<file path="config.mk">
export PLATFORM = asap7
export DESIGN_NAME = bcd_xs3_seq
export DESIGN_NICKNAME = d
export VERILOG_FILES = /design/src/rtl/bcd_xs3_seq.sv
export SDC_FILE = /design/constraint.sdc
export NUM_CORES = 1
export LEC_CHECK = 0
export ABC_CLOCK_PERIOD_IN_PS = 890
export BUFFER_PORTS_ARGS = -buffer_cell BUFx3_ASAP7_75t_R
export CORE_MARGIN = 1
export CORE_UTILIZATION = 60
export CORNER = WC
export DETAILED_ROUTE_END_ITERATION = 7
export HOLD_SLACK_MARGIN = 15.0
export PLACE_DENSITY = 0.88
export SETUP_SLACK_MARGIN = 10.0
export SYNTH_ARGS = -nofsm -noshare
export SYNTH_HDL_FRONTEND = slang
export SYNTH_SLANG_ARGS = --single-unit
</file>
<file path="constraint.sdc">
# times in ps, capacitances in fF
create_clock -name clk -period 890 [get_ports clk]
set_input_delay 44.5 -clock clk [delete_from_list [all_inputs] [get_ports clk]]
set_output_delay 44.5 -clock clk [all_outputs]
set_load 2 [all_outputs]
</file>
<file path="src/rtl/bcd_xs3_seq.sv">
// Sequential BCD to Excess-3 converter.
// One digit per clock through a shared 4-bit converter, LSB digit first.
module bcd_xs3_seq #(
  parameter int NDIG = 4
) (
  input  logic              clk,
  input  logic              rst,
  input  logic              start,
  input  logic [4*NDIG-1:0] bcd_in,
  output logic              ready,
  output logic              busy,
  output logic              done,
  output logic [4*NDIG-1:0] xs3_out,
  output logic              err
);

  typedef enum logic [1:0] {
    IDLE,
    CONV,
    DONE
  } state_t;

  localparam logic [3:0] LAST = 4'(NDIG - 1);

  state_t            state;
  logic [4*NDIG-1:0] sr;
  logic [3:0]        cnt;
  logic [3:0]        dig;
  logic [3:0]        nib;
  logic              bad;

  always_comb begin
    dig = sr[3:0];
    bad = dig > 4'd9;
    nib = bad ? 4'h0 : dig + 4'd3;
  end

  always_ff @(posedge clk or posedge rst) begin
    if (rst) begin
      state   <= IDLE;
      cnt     <= '0;
      sr      <= '0;
      xs3_out <= '0;
      err     <= 1'b0;
      ready   <= 1'b1;
      busy    <= 1'b0;
      done    <= 1'b0;
    end else begin
      unique case (state)
        IDLE: begin
          if (start) begin
            sr      <= bcd_in;
            xs3_out <= '0;
            err     <= 1'b0;
            cnt     <= '0;
            state   <= CONV;
            ready   <= 1'b0;
            busy    <= 1'b1;
          end
        end
        CONV: begin
          for (int i = 0; i < NDIG; i++) begin
            if (cnt == 4'(i)) xs3_out[4*i +: 4] <= nib;
          end
          if (bad) err <= 1'b1;
          sr  <= sr >> 4;
          cnt <= cnt + 4'd1;
          if (cnt == LAST) begin
            state <= DONE;
            busy  <= 1'b0;
            done  <= 1'b1;
          end
        end
        DONE: begin
          state <= IDLE;
          done  <= 1'b0;
          ready <= 1'b1;
        end
        default: begin
          state <= IDLE;
          ready <= 1'b1;
          busy  <= 1'b0;
          done  <= 1'b0;
        end
      endcase
    end
  end

endmodule

</file>
==> Implementation_results.wiki, run 1 <==
{| class="wikitable"
! Metric !! Value
|-
| Result of the run || finished, final reports clean
|-
| Post-synthesis average cell area || 0.152 sq um
|-
| Post-DP HPWL || 414 um
|-
| Commonest cells after routing, fill and taps aside || INVx1 (42), DFFASRHQNx1 (42), TIEHIx1 (42), BUFx3 (38), BUFx2 (28)
|-
| Power per cell area || between 5000 and 6000 nW/um^2
|-
| Power share of the combinational group || 52.5%
|-
| Mean number of vias per cell || a little over 6
|-
| Chip width || 9.45 um
|-
| Nature of the critical path startpoint || flip-flop
|-
| Final clock skew || roughly 7 ps
|-
| Maximum clock frequency || just over 2000 MHz
|-
| Number of max-capacitance violations reported || 0
|-
| Final hold vios || 0
|-
| Number of instances in the placed design || 340
|-
| Max-slew violations || 0
|-
| Internal Power || 0.134 mW
|-
| Critical path buffers and inverters || 1
|-
| Flop pwr share || 38.8%
|-
| Setup Total Neg Slack || 0 ps
|-
| Type of destination of the critical path || flip-flop
|-
| Net Switching || 0.0944 mW
|-
| Number of iterations in the first detailed-routing pass || 3
|-
| Sinks on Clock Net || 42
|-
| Number of top-level design ports || 39
|-
| Setup repair after global routing missed its margin || false
|-
| Ordered list of cells on the worst path || INVx8, OAI21x1, AO21x1, AO21x2
|-
| Later-pin clock latency in the skew report || slightly below 80 ps
|-
| Complex-gate fraction of the synthesized area || 22.1%
|-
| Vertical die dimension || 9.45 um
|-
| Number of synthesized register bits || between 40 and 50
|-
| Vias in the first global route || 2,130
|-
| Maximum number of pins on one net before global-route repair || 24
|-
| Routed length per placed instance || 1.53 um
|-
| Worst VDD drop || 1500 uV
|-
| Top Family by Delay on Critical Path || compound AO/OA/AOI/OAI gates
|-
| Gate Count Post-Synth || 220
|-
| Proportion of layout cells with a drive suffix above 1 || between 30% and 40%
|-
| DR vias || 2,279
|-
| Part of the cycle the worst path needs || 54.4%
|-
| Max FO, Critical Path || 18
|-
| Worst Max-Slew Pin Slew || 264 ps
|-
| Post-CTS setup-driven buffer insertion count || 0
|-
| Main combinational cell family by area after synthesis || compound AO/OA/AOI/OAI gates
|-
| Initial Utilization || 61.8%
|-
| Slowest stage cell on the critical path || DFFASRHQNx1
|-
| GR Overflow Total || 0
|-
| Number of remaining DRC errors || 0
|-
| Final worst path period need || 485 ps
|-
| Class of the most critical hold timing path || primary input to flip-flop
|-
| Delay of the slowest cell on the worst path || 194 ps
|-
| Initial detailed-routing violation count || 28
|-
| Signed area change from the synthesized netlist to the final layout || 20.5%
|-
| Count of hold buffers inserted by post-cts repair || 22
|-
| Total Routing Usage GR || approximately 8.1%
|-
| Leakage dissipation || 374 nW
|-
| Sequential area share after synthesis || 47.7%
|-
| Util after Layout || between 70% and 80%
|-
| Antenna Nets Post-Route || 0
|-
| TritonCTS buffer count || 5
|-
| Synthesized area || 33.3 sq um
|-
| Final Routed Wirelength || approximately 560 um
|-
| Post-synthesis share of cell area spent on xor and xnor gates || 0.525%
|-
| CTS clk-pin slew, worst paths || 54 ps
|-
| Post-synth cell types || 32
|-
| Clock Power Share || 8.7%
|-
| Root buffer selected by CTS || BUFx2
|-
| Total die area || 89.4 sq um
|-
| CTS resizes || 0
|-
| Number of core rows || 27
|-
| Last weighted congestion value of the routability-driven placer || 0.535
|-
| Switching share of total power || 41.2%
|-
| CTS H-tree depth || 2
|-
| Simple logic cell fraction of the synthesized area || around 17%
|-
| Finished Layout Cells || approximately 370
|-
| Data required time of the critical path || 946 ps
|-
| Adder-cell area share of the yosys netlist || 0%
|-
| Yosys warning count || 1
|-
| First-pass GRT wire length || 925 um
|-
| ANT cells || 0
|-
| PortBufs || 38
|-
| Max-slew headroom || 17.5%
|-
| Core ar. || 53.9 sq um
|-
| Total number of nets in the final design || between 300 and 400
|-
| Classification of the worst setup path || flip-flop to flip-flop
|-
| Clock tree buffer depth || 2
|-
| Worst endpoint data arrival time || 540 ps
|-
| Final setup violation count || 0
|-
| Clock tree from TritonCTS || done
|}
-- layer usage --
layer / up-vias / share of wire, % / wire length (um) / global-route usage, %
M6: 0 / 0 / 0 / 0
M7: - / 0 / 0 / 0
M4: 25 / 11 / 62 / 2.96
M3: 154 / 50 / 283 / 16.8
M2: 1217 / 35 / 195 / 16.9
M1: 883 / - / - / -
M5: 0 / 3.7 / 21 / 2.95
-- worst paths after layout --
path,start,endpoint,slack (ps),cells after the start
max,state[0]$_DFFE_PP0P_,cnt[3]$_DFFE_PP0P_,405,4
min reg2reg,sr[4]$_DFFE_PP0P_,sr[4]$_DFFE_PP0P_,81,1
max in group asynchronous,rst,ready$_DFFE_PP1P_,657,5
min,bcd_in[6],sr[6]$_DFFE_PP0P_,18,4
max reg2reg,state[0]$_DFFE_PP0P_,cnt[3]$_DFFE_PP0P_,405,4
min in group asynchronous,rst,xs3_out[13]$_DFFE_PP0P_,42,4
-- power groups by stage --
stage	Sequential [mW]	Clock, mW	Combinational [mW]
6_report	0.0888	0.0200	0.120
5_1_grt	0.0904	0.0212	0.126
4_1_cts	0.0886	0.0201	0.121
3_5_place_dp	0.0900	0	0.119
3_3_place_gp	0.0896	0	0.117
2_1_floorplan	0.0795	0	0.120
-- cell usage after synthesis (all sizes together) --
master | count | area, sq um
AND2 | 2 | 0.292
AND3 | 4 | 0.350
AND4 | 5 | 0.510
AND5 | 6 | 1.22
AO21 | 20 | 1.87
AO22 | 8 | 1.06
AO221 | 1 | 0.146
AOI21 | 15 | 1.75
BUF | 14 | 2.10
DFFASRHQN | 42 | 15.9
INV | 45 | 2.13
NAND2 | 8 | 0.875
NAND3 | 1 | 0.160
NOR2 | 6 | 0.525
OA21 | 3 | 0.306
OA211 | 12 | 1.40
OAI21 | 6 | 0.700
OAI22 | 1 | 0.146
OR2 | 1 | 0.0875
OR3 | 18 | 1.57
TIEHI | 1 | 0.0437
XNOR2 | 1 | 0.175
-- cell type report --
class,instances,area (sq um)
clock buffers,6,0.539
fillers,287,13.8
inverters,45,2.14
multi-input cells,118,13.2
flip-flops and latches,42,15.9
well taps,54,1.57
tie cells,42,1.84
repair buffers,61,5.00
-- stage by stage --
stage,total power [mW],area (sq um),hold WS (ps),worst slack (ps)
floorplan,0.200,35.1,56.1,541
CTS,0.229,40.2,17.6,410
detailed placement,0.209,38.0,80.5,413
finish,0.229,40.2,17.7,405
global placement,0.207,38.0,79.6,418
global route,0.238,40.2,15.4,387
-- worst min-delay path, cell delays in order --
cell     delay [ps]
BUFx3            21
INVx1            12
OA211x2          38
AOI21x1          12
-- flip-flops by register name (all words and copies together) (netlist names) --
name	cells
busy	1
cnt	4
done	1
err	1
ready	1
sr	16
state	2
xs3_out	16
-- logic make-up (layout without fill, tap and decap cells) --
family | after synthesis | after routing
other cells | 1 | 42
simple gates | 51 | 51
buf+inv | 59 | 112
xor+xnor | 1 | 1
compound gates | 66 | 66
flops | 42 | 42
Note: power is estimated with default switching activity, not from simulation.
==> run 2, diff against run 1 <==
--- a/config.mk
+++ b/config.mk
@@ -5,14 +5,14 @@
 export SDC_FILE = /design/constraint.sdc
 export NUM_CORES = 1
 export LEC_CHECK = 0
-export ABC_CLOCK_PERIOD_IN_PS = 890
+export ABC_CLOCK_PERIOD_IN_PS = 460
 export BUFFER_PORTS_ARGS = -buffer_cell BUFx3_ASAP7_75t_R
 export CORE_MARGIN = 1
-export CORE_UTILIZATION = 60
+export CORE_UTILIZATION = 57
 export CORNER = WC
 export DETAILED_ROUTE_END_ITERATION = 7
 export HOLD_SLACK_MARGIN = 15.0
-export PLACE_DENSITY = 0.88
+export PLACE_DENSITY = 0.84
 export SETUP_SLACK_MARGIN = 10.0
 export SYNTH_ARGS = -nofsm -noshare
 export SYNTH_HDL_FRONTEND = slang
==> constraint.sdc (replaced) <==
# times in ps, capacitances in fF
create_clock -name clk -period 460 [get_ports clk]
set_input_delay 23 -clock clk [delete_from_list [all_inputs] [get_ports clk]]
set_output_delay 23 -clock clk [all_outputs]
set_load 2 [all_outputs]
==> run 2 against run 1 <==
  * Clock skew up 1.9 ps
  * Hold slack better by 0.46 ps
  * First-iteration DRC count up 57%
  * Global-route usage up 0.46 points
  * Die area up 4.1%
  * Clock power up 95%
  * Critical path type unchanged
  * Highest routed layer unchanged
==> Implementation_results.wiki, run 2 (synthesis results as in run 1) <==
{| class="wikitable"
! Metric !! Value
|-
| Setup repair after global routing missed its margin || false
|-
| Class of the most critical hold timing path || primary input to flip-flop
|-
| Pwr Total || ~0.45 mW
|-
| Final Routed Wirelength || 582 um
|-
| Last weighted congestion value of the routability-driven placer || 0.579
|-
| Net Switching || approximately 0.19 mW
|-
| Later-pin clock latency in the skew report || 81 ps
|-
| CTS clk-pin slew, worst paths || 56 ps
|-
| Clock tree buffer depth || 2
|-
| Worst Max-Slew Pin Slew || around 200 ps
|-
| Power per cell area || 10,800 nW/um^2
|-
| Worst endpoint data arrival time || 473 ps
|-
| Maximum number of pins on one net before global-route repair || 31
|-
| Data required time of the critical path || 517 ps
|-
| Largest registers ranked by flip-flop count || sr: 16 flops, xs3_out: 16 flops, cnt: 4 flops
|-
| GR Overflow Total || 0
|-
| Total number of nets in the final design || 353
|-
| First-pass GRT wire length || 988 um
|-
| Max FO, Critical Path || 13
|-
| Setup Total Neg Slack || 0 ps
|-
| Max-slew headroom || 37.3%
|-
| ANT cells || 0
|-
| Vias in the first global route || roughly 2,200
|-
| Clock Power Share || 8.7%
|-
| Number of core rows || 28
|-
| Total Routing Usage GR || 8.56%
|-
| CTS resizes || 0
|-
| Power share of the combinational group || 55.1%
|-
| Nature of the critical path startpoint || flip-flop
|-
| Number of instances in the placed design || 347
|-
| Switching share of total power || between 40 and 50%
|-
| Commonest cells after routing, fill and taps aside || BUFx2 (47), INVx1 (42), DFFASRHQNx1 (42), TIEHIx1 (42), BUFx3 (40)
|-
| Final setup violation count || 0
|-
| Seq. cell area || 15.9 sq um
|-
| Initial detailed-routing violation count || 44
|-
| CTS H-tree depth || 2
|-
| Maximum clock frequency || 2400 MHz
|-
| Leakage dissipation || 396 nW
|-
| TritonCTS buffer count || 5
|-
| Proportion of layout cells with a drive suffix above 1 || between 30% and 40%
|-
| Most common cell after layout, fill and taps aside || BUFx2
|-
| Part of the cycle the worst path needs || between 90% and 100%
|-
| Signed area change from the synthesized netlist to the final layout || 25.0%
|-
| Multi-input gate area || about 13 sq um
|-
| Initial Utilization || about 58%
|-
| Routed length per placed instance || roughly 1.5 um
|-
| Classification of the worst setup path || flip-flop to flip-flop
|-
| Flop pwr share || about 36%
|-
| Root buffer selected by CTS || BUFx2
|-
| Worst VDD drop || 2820 uV
|-
| Post-DP HPWL || 421 um
|-
| Total die area || 93.1 sq um
|-
| Max-slew violations || 0
|-
| Final clock skew || 9.03 ps
|-
| Final worst path period need || 417 ps
|-
| Antenna Nets Post-Route || 0
|-
| Result of the run || finished, final reports clean
|-
| Core ar. || 57.6 sq um
|-
| Number of top-level design ports || 39
|-
| Sinks on Clock Net || 42
|-
| Final hold vios || 0
|-
| Internal Power || ~0.26 mW
|-
| Finished Layout Cells || approximately 390
|-
| DR vias || roughly 2,400
|-
| Chip width || 9.65 um
|-
| Fill count || slightly below 300
|-
| Number of max-capacitance violations reported || 0
|-
| Clock tree from TritonCTS || done
|-
| Vertical die dimension || 9.65 um
|-
| Type of destination of the critical path || flip-flop
|-
| PortBufs || 38
|-
| Number of iterations in the first detailed-routing pass || 4
|-
| Mean number of vias per cell || just over 6
|-
| Min Hold Slack || 18.1 ps
|-
| Number of remaining DRC errors || 0
|}
[run 2: cell types whose count changed in the layout (fill, tap and decap cells not counted), sizes merged]
| cell | delta |
|---|---|
| BUF | +20 |
| INV | +1 |
[run 2: power groups by stage]
stage | clock (mW) | combinational, mW | sequential, mW
CTS | 0.0390 | 0.248 | 0.163
detailed placement | 0 | 0.242 | 0.166
finish | 0.0390 | 0.248 | 0.163
floorplan | 0 | 0.232 | 0.154
global route | 0.0422 | 0.261 | 0.166
global placement | 0 | 0.240 | 0.165
[run 2: repair_timing]
item	4_1_cts	5_1_grt
setup buffers	0	0
hold buffers	35	1
hold endpoints to repair	46	1
[run 2: routing by layer]
metal / GRT usage (%) / vias to the layer above / wire length [um]
M1: - / 923 / -
M2: 17.8 / 1264 / 194
M3: 17.7 / 153 / 291
M4: 3.22 / 25 / 71
M5: 3.17 / 0 / 25
M6: 0 / 0 / 0
M7: 0 / - / 0
[run 2: per-stage QoR]
stage | instance area [sq um] | setup WS (ps) | util (%)
2_1_floorplan | 35.1 | 111 | -
3_3_place_gp | 38.5 | 62.8 | 66.8
3_5_place_dp | 38.5 | 54.5 | 66.8
4_1_cts | 41.6 | 43.7 | 72.3
5_1_grt | 41.7 | 29.6 | 72.4
6_report | 41.7 | 43.2 | 72.4
[run 2: path summary, 6_finish.rpt]
kind / startpoint / to / slack, ps / cells after the start
max reg2reg: state[1]$_DFFE_PP0P_ / xs3_out[4]$_DFFE_PP0P_ / 43 / 4
max in group asynchronous: rst / busy$_DFFE_PP0P_ / 296 / 5
min reg2reg: sr[9]$_DFFE_PP0P_ / sr[9]$_DFFE_PP0P_ / 82 / 1
min: bcd_in[3] / sr[3]$_DFFE_PP0P_ / 18 / 5
min in group asynchronous: rst / xs3_out[14]$_DFFE_PP0P_ / 31 / 4
max: state[1]$_DFFE_PP0P_ / xs3_out[4]$_DFFE_PP0P_ / 43 / 4
[run 2: layout make-up]
cell class / instances / area share [%]
Clock buffer: 7 / 1.22
Timing Repair Buffer: 80 / 15.4
Inverter: 45 / 5.14
Clock inverter: 1 / 0.175
Tie cell: 42 / 4.41
Sequential cell: 42 / 38.2
Tap cell: 56 / 3.92
Multi-Input combinational cell: 118 / 31.5
[run 2: worst max-delay path: stages, from the launching register on]
cell and delay, ps:
DFFASRHQNx1 141, BUFx2 85, AND5x2 72, AND5x1 65, AO21x2 27
==> run 3, diff against run 2 <==
--- a/config.mk
+++ b/config.mk
@@ -11,8 +11,10 @@
 export CORE_UTILIZATION = 57
 export CORNER = WC
 export DETAILED_ROUTE_END_ITERATION = 7
+export GPL_TIMING_DRIVEN = 1
 export HOLD_SLACK_MARGIN = 15.0
 export PLACE_DENSITY = 0.84
+export RECOVER_POWER = 100
 export SETUP_SLACK_MARGIN = 10.0
 export SYNTH_ARGS = -nofsm -noshare
 export SYNTH_HDL_FRONTEND = slang
==> run 3 against run 2 <==
  * The flow now finishes with violations (slew limit)
  * Via count increased by 1.3%
  * Cell area down 2.4%
  * Maximum frequency fell by 1.5%
  * Critical endpoint is now xs3_out[0]$_DFFE_PP0P_
  * Largest cell class unchanged
  * Highest routed layer unchanged
==> Implementation_results.wiki, run 3 (synthesis results as in run 1) <==
{| class="wikitable"
! Metric !! Value
|-
| Number of core rows || 28
|-
| Violations in the final reports || slew limit
|-
| Final clock skew || 9.70 ps
|-
| Minimum setup slack after placement || 54.5 ps
|-
| Worst endpoint data arrival time || 479 ps
|-
| Final Routed Wirelength || between 500 and 600 um
|-
| Vertical die dimension || 9.65 um
|-
| Part of the cycle the worst path needs || 92.0%
|-
| Post-CTS setup-driven buffer insertion count || 0
|-
| Delay of the slowest cell on the worst path || 142 ps
|-
| Pwr Total || 0.438 mW
|-
| Final setup violation count || 0
|-
| Proportion of layout cells with a drive suffix above 1 || between 30% and 40%
|-
| Setup Total Neg Slack || 0 ps
|-
| Antenna Nets Post-Route || 0
|-
| Sinks on Clock Net || 42
|-
| Number of top-level design ports || 39
|-
| Mean number of vias per cell || 6.13
|-
| First-pass GRT wire length || 988 um
|-
| Vias in the first global route || 2,190
|-
| Final worst path period need || between 400 and 500 ps
|-
| Number of instances in the placed design || 347
|-
| M2 routed wirelength after detailed routing || 190 um
|-
| CTS resizes || 0
|-
| Post-route setup slack || between 30 and 40 ps
|-
| Initial detailed-routing violation count || 28
|-
| Total number of nets in the final design || 353
|-
| Nature of the critical path startpoint || flip-flop
|-
| Signed area change from the synthesized netlist to the final layout || 22.0%
|-
| DR vias || 2,395
|-
| Later-pin clock latency in the skew report || slightly above 80 ps
|-
| Worst Max-Slew Pin Slew || 393 ps
|-
| Ordered list of cells on the worst path || BUFx2, AND5x1, AND5x1, AO21x2
|-
| Result of the run || finished, violations left
|-
| Core ar. || 57.6 sq um
|-
| Total die area || 93.1 sq um
|-
| M3 wirelength from detailed routing || 297 um
|-
| Root buffer selected by CTS || BUFx2
|-
| Largest registers ranked by flip-flop count || sr: 16 flops, xs3_out: 16 flops, cnt: 4 flops
|-
| Number of remaining DRC errors || 0
|-
| Initial Utilization || between 50% and 60%
|-
| Routed length per placed instance || approximately 1.5 um
|-
| Max FO, Critical Path || 13
|-
| Data required time of the critical path || 516 ps
|-
| Max-slew headroom || -22.9%
|-
| Class of the most critical hold timing path || primary input to flip-flop
|-
| CTS H-tree depth || 2
|-
| Type of destination of the critical path || flip-flop
|-
| Commonest cells after routing, fill and taps aside || BUFx2 (70), INVx1 (43), DFFASRHQNx1 (42), TIEHIx1 (42), OR3x1 (18)
|-
| Worst VDD drop || around 2600 uV
|-
| TritonCTS buffer count || 5
|-
| Max-slew violations || 31
|-
| Clock tree buffer depth || 2
|-
| ANT cells || 0
|-
| Final Instance Area || between 40 and 50 sq um
|-
| Power per cell area || 10,800 nW/um^2
|-
| Amount of wire on M4 after detailed routing || approximately 73 um
|-
| Chip width || ~9.6 um
|-
| Most common cell after layout, fill and taps aside || BUFx2
|-
| Setup repair after global routing missed its margin || false
|-
| Maximum number of pins on one net before global-route repair || 31
|-
| PortBufs || 38
|-
| Finished Layout Cells || 391
|-
| Total Routing Usage GR || 8.56%
|-
| Total cell area at the placement stage || 38.5 sq um
|-
| GR Overflow Total || 0
|-
| Last weighted congestion value of the routability-driven placer || 0.579
|-
| Classification of the worst setup path || flip-flop to flip-flop
|-
| Number of iterations in the first detailed-routing pass || 4
|-
| Number of max-capacitance violations reported || 0
|-
| CTS clk-pin slew, worst paths || 56 ps
|-
| Leakage dissipation || 373 nW
|-
| Slowest stage cell on the critical path || DFFASRHQNx1
|-
| Maximum clock frequency || 2360 MHz
|-
| Final hold vios || 0
|-
| Library cell appearing most often on the critical path || AND5x1
|-
| Post-DP HPWL || about 420 um
|-
| Clock tree from TritonCTS || done
|-
| Count of hold buffers inserted by post-cts repair || 35
|}
run 3: worst paths after layout:
path	startpoint	end	slack, ps	cells past startpoint
worst min-delay path	bcd_in[3]	sr[3]$_DFFE_PP0P_	19	5
min in group asynchronous	rst	xs3_out[14]$_DFFE_PP0P_	90	4
max in group asynchronous	rst	sr[9]$_DFFE_PP0P_	177	5
worst max register to register	state[1]$_DFFE_PP0P_	xs3_out[0]$_DFFE_PP0P_	37	4
worst min register to register	sr[9]$_DFFE_PP0P_	sr[9]$_DFFE_PP0P_	81	1
worst max-delay path	state[1]$_DFFE_PP0P_	xs3_out[0]$_DFFE_PP0P_	37	4
run 3: worst max-delay path, delay by kind of cell, from the launching register on:
family / cells / cell delay (ps)
simple gates: 2 / 152
buf+inv: 1 / 77
compound gates: 1 / 26
flops: 1 / 142
run 3: power by group:
part	leakage, nW	internal (mW)	total (mW)	switching [mW]
registers	92.2	0.129	0.163	0.0331
clock network	7.66	0.0127	0.0391	0.0263
logic	273	0.112	0.236	0.124
run 3: metrics by stage:
stage	utilization, %	hold slack (ps)
detailed placement	66.8	58.9
floorplan	-	34.6
CTS	72.3	16.8
global placement	66.8	58.6
finish	70.7	18.6
global route	70.7	15.4
run 3: metal layers:
layer	GRT usage, %	vias up	part of all wire, %
M3	17.7	171	51
M5	3.17	0	4.4
M1	-	923	-
M7	0	-	0
M6	0	0	0
M4	3.22	27	12
M2	17.8	1274	32
run 3: cell type report:
class,instances,area (sq um)
Tap cell,56,1.63
Clock inverter,1,0.0729
Timing Repair Buffer,80,6.08
Multi-Input combinational cell,118,12.5
Inverter,45,2.13
Tie cell,42,1.84
Sequential cell,42,15.9
Clock buffer,7,0.510
Fill cell,313,16.9
